===== config.mk =====
export PLATFORM = asap7
export DESIGN_NAME = coordinate_rotator
export DESIGN_NICKNAME = d
export VERILOG_FILES = /design/src/rtl/coordinate_rotator_pkg.sv /design/src/rtl/cordic_atan_rom.sv /design/src/rtl/coordinate_rotator.sv
export SDC_FILE = /design/constraint.sdc
export NUM_CORES = 2
export LEC_CHECK = 0
export ABC_CLOCK_PERIOD_IN_PS = 1400
export BUFFER_PORTS_ARGS = -buffer_cell BUFx2_ASAP7_75t_R
export CELL_PAD_IN_SITES_DETAIL_PLACEMENT = 0
export CELL_PAD_IN_SITES_GLOBAL_PLACEMENT = 1
export CORE_AREA = 1 1 30.4 30.6
export CORNER = BC
export DETAILED_ROUTE_END_ITERATION = 7
export DIE_AREA = 0 0 31.4 31.6
export GPL_TIMING_DRIVEN = 0
export PLACE_DENSITY = 0.95
export RECOVER_POWER = 25
export SYNTH_ARGS = -nofsm -noshare
export SYNTH_HDL_FRONTEND = slang
export SYNTH_HIERARCHICAL = 1
export SYNTH_MINIMUM_KEEP_SIZE = 0
export SYNTH_SLANG_ARGS = --single-unit

===== constraint.sdc =====
# times in ps, capacitances in fF
create_clock -name clk -period 1400 [get_ports clk]
set_clock_uncertainty 5 [all_clocks]
set_input_delay 280 -clock clk [delete_from_list [all_inputs] [get_ports clk]]
set_output_delay 280 -clock clk [all_outputs]
set_load 5 [all_outputs]

===== src/rtl/coordinate_rotator_pkg.sv =====
// Shared constants for the coordinate rotator: angle format, CORDIC gain,
// arctangent table (full turn = 2^32) and the controller state encoding.
// Ports: none (package).
package coordinate_rotator_pkg;

  localparam int ANGLE_W      = 32;
  localparam int ATAN_ENTRIES = 24;

  // +90 degrees in the turn-fraction angle format
  localparam logic [ANGLE_W-1:0] QUARTER_TURN = 32'h4000_0000;

  // 1/K for the CORDIC gain, 0.607253 in Q0.16
  localparam logic [15:0] CORDIC_GAIN_Q16 = 16'h9B75;

  // atan(2^-i) * 2^32 / (2*pi), rounded to nearest
  localparam logic [ANGLE_W-1:0] ATAN_TABLE [ATAN_ENTRIES] = '{
    32'h2000_0000, 32'h12E4_051E, 32'h09FB_385B, 32'h0511_11D4,
    32'h028B_0D43, 32'h0145_D7E1, 32'h00A2_F61E, 32'h0051_7C55,
    32'h0028_BE53, 32'h0014_5F2F, 32'h000A_2F98, 32'h0005_17CC,
    32'h0002_8BE6, 32'h0001_45F3, 32'h0000_A2FA, 32'h0000_517D,
    32'h0000_28BE, 32'h0000_145F, 32'h0000_0A30, 32'h0000_0518,
    32'h0000_028C, 32'h0000_0146, 32'h0000_00A3, 32'h0000_0051
  };

  typedef enum logic [1:0] {
    IDLE   = 2'd0,
    PREROT = 2'd1,
    ITER   = 2'd2,
    SCALE  = 2'd3
  } state_t;

endpackage


===== src/rtl/cordic_atan_rom.sv =====
// Combinational arctangent lookup for the CORDIC iteration index.
// Latency: none (pure lookup). Backpressure: not applicable.
// Ports: idx (iteration index), atan_val (angle step, 0 beyond the table).
module cordic_atan_rom
  import coordinate_rotator_pkg::*;
(
  input  logic [4:0]         idx,
  output logic [ANGLE_W-1:0] atan_val
);

  always_comb begin
    atan_val = '0;
    if (int'(idx) < ATAN_ENTRIES) atan_val = ATAN_TABLE[idx];
  end

endmodule


===== src/rtl/coordinate_rotator.sv =====
// Rotates one signed (x,y) offset by a turn-fraction angle with iterative CORDIC.
// Latency: done pulses ITERATIONS+2 edges after start acceptance (18 by default).
// Backpressure: one rotation at a time; start is ignored (not queued) while busy.
// Ports: clk, reset (async high), start/angle/x_in/y_in request,
//        x_out/y_out held result, busy (accept..done), done (1-cycle pulse).
module coordinate_rotator
  import coordinate_rotator_pkg::*;
#(
  parameter int COORD_W    = 11,
  parameter int FRAC_BITS  = 8,
  parameter int ITERATIONS = 16
) (
  input  logic               clk,
  input  logic               reset,
  input  logic               start,
  input  logic [ANGLE_W-1:0] angle,
  input  logic [COORD_W-1:0] x_in,
  input  logic [COORD_W-1:0] y_in,
  output logic [COORD_W-1:0] x_out,
  output logic [COORD_W-1:0] y_out,
  output logic               busy,
  output logic               done
);

  // two guard bits absorb the CORDIC gain (~1.65) and the diagonal growth
  localparam int DW = COORD_W + FRAC_BITS + 2;
  localparam int PW = DW + 17;
  localparam int IW = 5;

  localparam logic signed [ANGLE_W-1:0] POS_Q = QUARTER_TURN;
  localparam logic signed [ANGLE_W-1:0] NEG_Q = -POS_Q;
  localparam logic signed [16:0]        GAIN  = {1'b0, CORDIC_GAIN_Q16};
  localparam logic signed [PW-1:0]      RND   = PW'(1) <<< (FRAC_BITS + 15);
  localparam logic signed [PW-1:0]      SAT_MAX = PW'((1 << (COORD_W - 1)) - 1);
  localparam logic signed [PW-1:0]      SAT_MIN = PW'(-(1 << (COORD_W - 1)));

  state_t state_q, state_d;
  logic   ld, pre, it, sc, last_iter;

  logic [ANGLE_W-1:0]        ang_c;
  logic [COORD_W-1:0]        xc, yc;
  logic signed [DW-1:0]      x_q, y_q;
  logic signed [ANGLE_W-1:0] z_q;
  logic [IW-1:0]             i_q;

  logic signed [DW-1:0]      xe, ye, x_pre, y_pre, xs, ys, x_nxt, y_nxt;
  logic signed [ANGLE_W-1:0] z_pre, z_nxt;
  logic [ANGLE_W-1:0]        atan_val;
  logic signed [PW-1:0]      xp, yp, xr, yr;

  function automatic logic [COORD_W-1:0] sat(input logic signed [PW-1:0] v);
    if (v > SAT_MAX) return SAT_MAX[COORD_W-1:0];
    if (v < SAT_MIN) return SAT_MIN[COORD_W-1:0];
    return v[COORD_W-1:0];
  endfunction

  cordic_atan_rom u_atan (
    .idx      (i_q),
    .atan_val (atan_val)
  );

  // ---------------- controller ----------------
  always_ff @(posedge clk or posedge reset) begin
    if (reset) state_q <= IDLE;
    else       state_q <= state_d;
  end

  always_comb begin
    state_d = state_q;
    case (state_q)
      IDLE:    if (start) state_d = PREROT;
      PREROT:  state_d = ITER;
      ITER:    if (last_iter) state_d = SCALE;
      SCALE:   state_d = IDLE;
      default: state_d = IDLE;
    endcase
  end

  always_comb begin
    ld        = (state_q == IDLE) && start;
    pre       = (state_q == PREROT);
    it        = (state_q == ITER);
    sc        = (state_q == SCALE);
    busy      = (state_q != IDLE);
    last_iter = (i_q == IW'(ITERATIONS - 1));
  end

  // ---------------- datapath ----------------
  // Quadrant fold: bring the residue into [-90,+90] so CORDIC can converge.
  always_comb begin
    xe    = DW'($signed(xc)) <<< FRAC_BITS;
    ye    = DW'($signed(yc)) <<< FRAC_BITS;
    x_pre = xe;
    y_pre = ye;
    z_pre = ang_c;
    if ($signed(ang_c) > POS_Q) begin
      x_pre = -ye;
      y_pre = xe;
      z_pre = ang_c - QUARTER_TURN;
    end else if ($signed(ang_c) < NEG_Q) begin
      x_pre = ye;
      y_pre = -xe;
      z_pre = ang_c + QUARTER_TURN;
    end
  end

  // One micro-rotation; direction follows the sign of the remaining angle.
  always_comb begin
    xs = x_q >>> i_q;
    ys = y_q >>> i_q;
    if (z_q >= 0) begin
      x_nxt = x_q - ys;
      y_nxt = y_q + xs;
      z_nxt = z_q - $signed(atan_val);
    end else begin
      x_nxt = x_q + ys;
      y_nxt = y_q - xs;
      z_nxt = z_q + $signed(atan_val);
    end
  end

  // Gain compensation, round-half-up back to integer pixels.
  always_comb begin
    xp = PW'(x_q) * PW'(GAIN);
    yp = PW'(y_q) * PW'(GAIN);
    xr = (xp + RND) >>> (FRAC_BITS + 16);
    yr = (yp + RND) >>> (FRAC_BITS + 16);
  end

  always_ff @(posedge clk or posedge reset) begin
    if (reset) begin
      ang_c <= '0;
      xc    <= '0;
      yc    <= '0;
      x_q   <= '0;
      y_q   <= '0;
      z_q   <= '0;
      i_q   <= '0;
      x_out <= '0;
      y_out <= '0;
      done  <= 1'b0;
    end else begin
      done <= 1'b0;
      if (ld) begin
        ang_c <= angle;
        xc    <= x_in;
        yc    <= y_in;
      end
      if (pre) begin
        x_q <= x_pre;
        y_q <= y_pre;
        z_q <= z_pre;
        i_q <= '0;
      end
      if (it) begin
        x_q <= x_nxt;
        y_q <= y_nxt;
        z_q <= z_nxt;
        i_q <= i_q + IW'(1);
      end
      if (sc) begin
        x_out <= sat(xr);
        y_out <= sat(yr);
        done  <= 1'b1;
      end
    end
  end

endmodule


# Yosys cells after proc, flatten, opt, wreduce, memory -nomap -nowiden
# Memories as Yosys holds them, arrays and structs flattened.
# Cells that the tools add are included.
[word_totals]
mem_count = 1
ff_bits = 158
elab_cells = 92
out_inout_bits = 24
rom_bits = 1024
[op_classes]
n_mux = 42
order_cmp = 9
n_eq_ne = 6
add_sub_neg = 13
multipliers = 2
shifts = 2
n_reduce_logical = 5
n_bitwise = 1
[mem_list]
columns = ["memory", "words", "word_bits", "rd", "rd_clocked_by_memory_dff", "wr", "line", "source"]
rows = [
  ["(no name shown)", 32, 32, 1, 0, 0, "cordic_atan_rom.sv:13", "if (int'(idx) < ATAN_ENTRIES) atan_val = ATAN_TABLE[idx];"],
]
[ops]
columns = ["op", "n"]
rows = [
  ["2-to-1 mux 32 bit", 8],
  ["2-to-1 mux 21 bit", 10],
  ["2-to-1 mux 11 bit", 8],
  ["adder 38 x 25 -> 38 bit, second input constant", 2],
  ["multiplier 21 x 17 -> 38 bit, second input constant", 2],
  ["adder 21 bit", 2],
  ["negation 19 -> 21 bit", 2],
  [">>> shifter 21 x 5 -> 21 bit", 2],
  ["subtractor 21 bit", 2],
  ["adder 32 x 31 -> 32 bit, second input constant", 1],
  ["adder 32 bit", 1],
  ["greater-or-equal comparator 32 x 1 -> 1 bit, second input constant", 1],
  ["> comparator 32 bit, second input constant", 1],
  ["less-than comparator 32 x 31 -> 1 bit, second input constant", 1],
  ["subtractor 32 x 31 -> 32 bit, second input constant", 1],
  ["subtractor 32 bit", 1],
  ["> comparator 14 x 11 -> 1 bit, second input constant", 2],
  ["less-than comparator 14 x 11 -> 1 bit, second input constant", 2],
  ["2-to-1 mux 1 bit", 11],
  ["2-to-1 mux 5 bit", 2],
  ["one-hot mux 2 bit (4 select lines)", 1],
  ["greater-or-equal comparator 6 bit, second input constant", 1],
  ["inverter 5 -> 6 bit", 1],
  ["adder 5 x 1 -> 5 bit, second input constant", 1],
  ["other kinds (11)", 14],
]

# Longest topological paths before layout
[logic_depth]
word_depth = 9
depth_mapped = 30
ltp_nobuf = 27

# Hierarchy
# The synthesis kept the hierarchy.
[by_module_without_submodules]
columns = ["module", "instances", "cells_per_inst", "area_each_um2"]
rows = [
  ["coordinate_rotator", 1, 3900, 466.312],
  ["cordic_atan_rom", 1, 143, 14.041],
]

# Worst setup path after synthesis
# No wires, ideal clock.
[synth_path]
path_kind = "register -> register"
start = "reg x_q[20]"
end = "reg x_out[1]"
setup_slack_ps = 690.7
stages_incl_launch_ff = 30
setup_time_ps = 14.7
path_buffers = 5
t_required_ps = 1380.3
t_arrival_ps = 689.6
cell_sequence = "DFFASRHQNx1 BUFx2 BUFx2 BUFx2 BUFx2 NAND2x1 AO22x1 OA211x2 FAx1 INVx1 FAx1 INVx1 FAx1 INVx1 FAx1 XOR2x2 AND4x1 AND2x2 NAND2x1 OA21x2 MAJx2 MAJx2 AO21x1 AND2x2 OA211x2 XNOR2x2 AO21x1 AO21x1 BUFx2 OA22x2"
[synth_between]
elab_chain_len = 8
word_cells_on_any_way = 12
cone_classes = "1 x add/sub; 1 x mul; 2 x order compare; 8 x mux"
[synth_lines]
columns = ["element", "line", "source"]
rows = [
  ["from (decl)", "coordinate_rotator.sv:42", "logic signed [DW-1:0] x_q, y_q;"],
  ["from (signal assigned)", "coordinate_rotator.sv:150", "x_q <= x_pre;"],
  ["from (signal assigned)", "coordinate_rotator.sv:156", "x_q <= x_nxt;"],
  ["multiplier 21 x 17 -> 38 bit (*)", "coordinate_rotator.sv:124", "xp = PW'(x_q) * PW'(GAIN);"],
  ["adder 38 x 25 -> 38 bit (*)", "coordinate_rotator.sv:126", "xr = (xp + RND) >>> (FRAC_BITS + 16);"],
  ["less-than comparator 14 x 11 -> 1 bit", "coordinate_rotator.sv:53", "if (v < SAT_MIN) return SAT_MIN[COORD_W-1:0];"],
  ["2-to-1 mux 1 bit (2 in a row)", "coordinate_rotator.sv:53", ""],
  ["2-to-1 mux 1 bit", "coordinate_rotator.sv:161", "if (sc) begin"],
  ["2-to-1 mux 11 bit", "coordinate_rotator.sv:54", "return v[COORD_W-1:0];"],
  ["2-to-1 mux 11 bit (*)", "coordinate_rotator.sv:53", ""],
  ["to (signal assigned)", "coordinate_rotator.sv:162", "x_out <= sat(xr);"],
  ["to (decl)", "coordinate_rotator.sv:19", "output logic [COORD_W-1:0] x_out,"],
]
# Mark *: on every way between the ends. The rest lies on a longest branch, timed or not. The select of a mux whose other input is x is not followed.
# A chain may end at the register's enable or synchronous reset.

# Worst setup path after layout
[layout_path]
start = "reg x_q[20]"
end = "reg x_out[8]"
# The elaborated chain is that of the path after synthesis.

==> impl_results.md <==
* Status: finished clean
* I/O Buffers at 80
* WL M3 at 6350 um
* Area leader, netlist: DFFASRHQNx1
* Die Width at about 31 um
* Global-route wire length before repair at roughly 19000 um
* Clk root buf: BUFx8
* Crit path kind: register to register
* M4 routed WL at 1910 um
* M2 WL at roughly 4000 um
* Synth top cells by count: 490 x INVx1, 370 x XNOR2x2, 291 x NAND2x1, 262 x AO21x1, 259 x FAx1
* Clk buf depth at 2
* Antenna diodes at 0
* Die footprint at 992 um^2
* GPL Wtd Cong at ~0.68
* Register area at 59.9 um^2
* Count of final hold-check violations at 0
* FMAX at 1280 MHz
* Drt wl/cell at 2.74 um
* Final period util at between 50% and 60%
* CP max stage cell: FAx1
* Clock transition at the registers of the reported paths at 12 ps
* Fillcell total at roughly 4800
* Synthesized instance count at approximately 4000
* Area growth syn-to-layout at 6.26%
* Drt pass-1 iters at 5
* Max_slew headroom at 34.6%
* Largest net degree at the start of global routing at between 50 and 60
* Row count at roughly 110
* Post-synth ARST share at 100%
* Post-synth top area share at 12.5%
* Most used cell along the critical path: BUFx2
* Layout cell share with drive strength beyond 1 at a little over two fifths
* Inst Count DP at around 4600
* Synthesized cell area at slightly below 500 um^2
* HP Class: register to register
* Total GRT Usage at 15.0%
* Critical Path Max Stage Delay at around 68 ps
* Initial core utilization at about 56%
* Final setup violation count at 0
* Startpoint Class: register
* Synth Area per Inst at roughly 0.12 um^2
* Iter 0 DRT Violations at 1107
* Drt drc at 0
* Vias at between 30000 and 40000
* Global route overflow at 0
* Later-pin clock latency in the skew report at between 70 and 80 ps
* Setup TNS Final at 0 ps
* Post-CTS Setup Inserts at 0
* TritonCTS Buffers at 17
* Post-synth cell types at 55
* Synth area leaders: DFFASRHQNx1 12%, XNOR2x2 12%, FAx1 11%
* Hold path start: y_out[10]
* H-tree depth at 4
* CP required at 1443 ps
* Final min period at 782 ps
* CP Max Fanout at 10
* Seq/Total Area, Yosys at between 10% and 20%
* I/O pins at 81
* Multi-input gate area at between 300 and 400 um^2
* Worst-case reg-to-reg path depth at 29
* Die height at roughly 32 um
* Hold Path Stages at 1
* Hold Crit Endpoint: y_out[10]
* Vias per inst at just over 8
* R2r endpoint: x_out[8]
* RSZ-0062 raised after global routing: false
* RR Startpoint: x_q[20]
* Flop2flop setup slack at roughly 600 ps
* Core area at 863 um^2
* Critical Path End Type: register
* Pins Over Slew Limit at 0
* Vias in the first global route at approximately 34000
* Final Net Count at about 4600
* Top FF cell, synth: DFFASRHQNx1
* DPL Wire Length at roughly 10000 um
* DRT antenna net count at 0
* CTS Hold Bufs at 0
* Sinks on Clock Net at 158
* PostCTS Resize Cnt at 0
* Yosys reg bits at 158
* Worst-Margin Slew at approximately 210 ps
* Syn. warnings at 33
* Dominant cell by count in the synthesized netlist: INVx1
* Max-cap violations at 0
* TritonCTS clock tree: done
* Non-filler instance count after layout at roughly 4600
* WL final at roughly 13000 um
* WP data arrival at a little over 800 ps
-- cell usage in the layout (no fill, tap or decap), types with 116 or more instances in the layout --
cell,netlist,final
INVx1,490,490
XNOR2x2,370,370
BUFx2,248,331
NAND2x1,291,291
AO21x1,262,262
FAx1,259,259
OA21x2,242,242
AND2x2,232,232
NOR2x1,195,195
DFFASRHQNx1,158,158
TIEHIx1,1,158
OR3x1,151,151
OA211x2,150,150
XOR2x2,139,139
OR2x2,116,116
-- critical path: cells and delay by family, from the launching register on --
| family | cells | cell delay [ps] |
|---|---|---|
| compound gates | 9 | 183 |
| buf+inv | 9 | 194 |
| fa+ha+maj | 4 | 181 |
| simple gates | 6 | 118 |
| flops | 1 | 38 |
| xor+xnor | 1 | 38 |
-- cell type report --
type | count | share of cell area [%]
Clock inverter | 13 | 0.657
Buffer | 286 | 4.43
Clock buffer | 18 | 1.09
Timing Repair Buffer | 83 | 1.23
Tie cell | 160 | 1.37
Inverter | 496 | 4.28
Sequential cell | 158 | 11.7
Multi-Input combinational cell | 3101 | 73.7
Tap cell | 273 | 1.56
-- flip-flops by register name, indices dropped and copies added, names as in the netlist --
register and cells:
y_out 11, z_q 32, ang_c 32, yc 11
state_q 2, i_q 5, x_out 11, y_q 21
x_q 21, xc 11, done 1
-- metal layers --
layer  part of all wire (%)  vias up  track usage, %
M3                       51     3134            31.7
M6                    0.056        2         0.00621
M4                       15      257            5.17
M7                    0.096        -           0.123
M1                        -    13341               -
M5                      2.3        9            2.68
M2                       32    21089            33.1
-- stage by stage --
stage          util [%]  setup slack [ps]  hold slack [ps]  instance area, um^2
2_1_floorplan         -               691             32.1                  487
3_3_place_gp       58.1               628             33.7                  501
3_5_place_dp       58.2               623             33.8                  502
4_1_cts            59.2               618             34.0                  511
5_1_grt            59.1               590             34.9                  510
6_report           59.1               618             34.4                  510
-- cells by family (layout without fill, tap and decap cells) --
family / count (synthesis) / in the layout / synth area share (%)
AOI/OAI and AO/OA: 1036 / 1036 / 25.1
xor gates and xnor gates: 517 / 517 / 17.3
adders and majority gates: 333 / 333 / 13.0
buffers and inverters: 782 / 896 / 9.25
DFF: 158 / 158 / 12.5
other: 2 / 160 / 0.0182
and+or+nand+nor: 1215 / 1215 / 22.9
-- worst max path at each step --
stage | cells after the start | slack, ps | endpoint | startpoint
floorplan | 29 | 691 | x_out[1] | x_q[20]
global placement | 23 | 628 | x_out[1] | x_q[12]
detailed placement | 29 | 623 | x_out[8] | x_q[20]
CTS | 29 | 618 | x_out[8] | x_q[20]
global route | 29 | 590 | x_out[1] | x_q[20]
finish | 29 | 618 | x_out[8] | x_q[20]
Power is not shown: default switching activity piles up to over one toggle a cycle in this logic, so the estimate is an artifact.
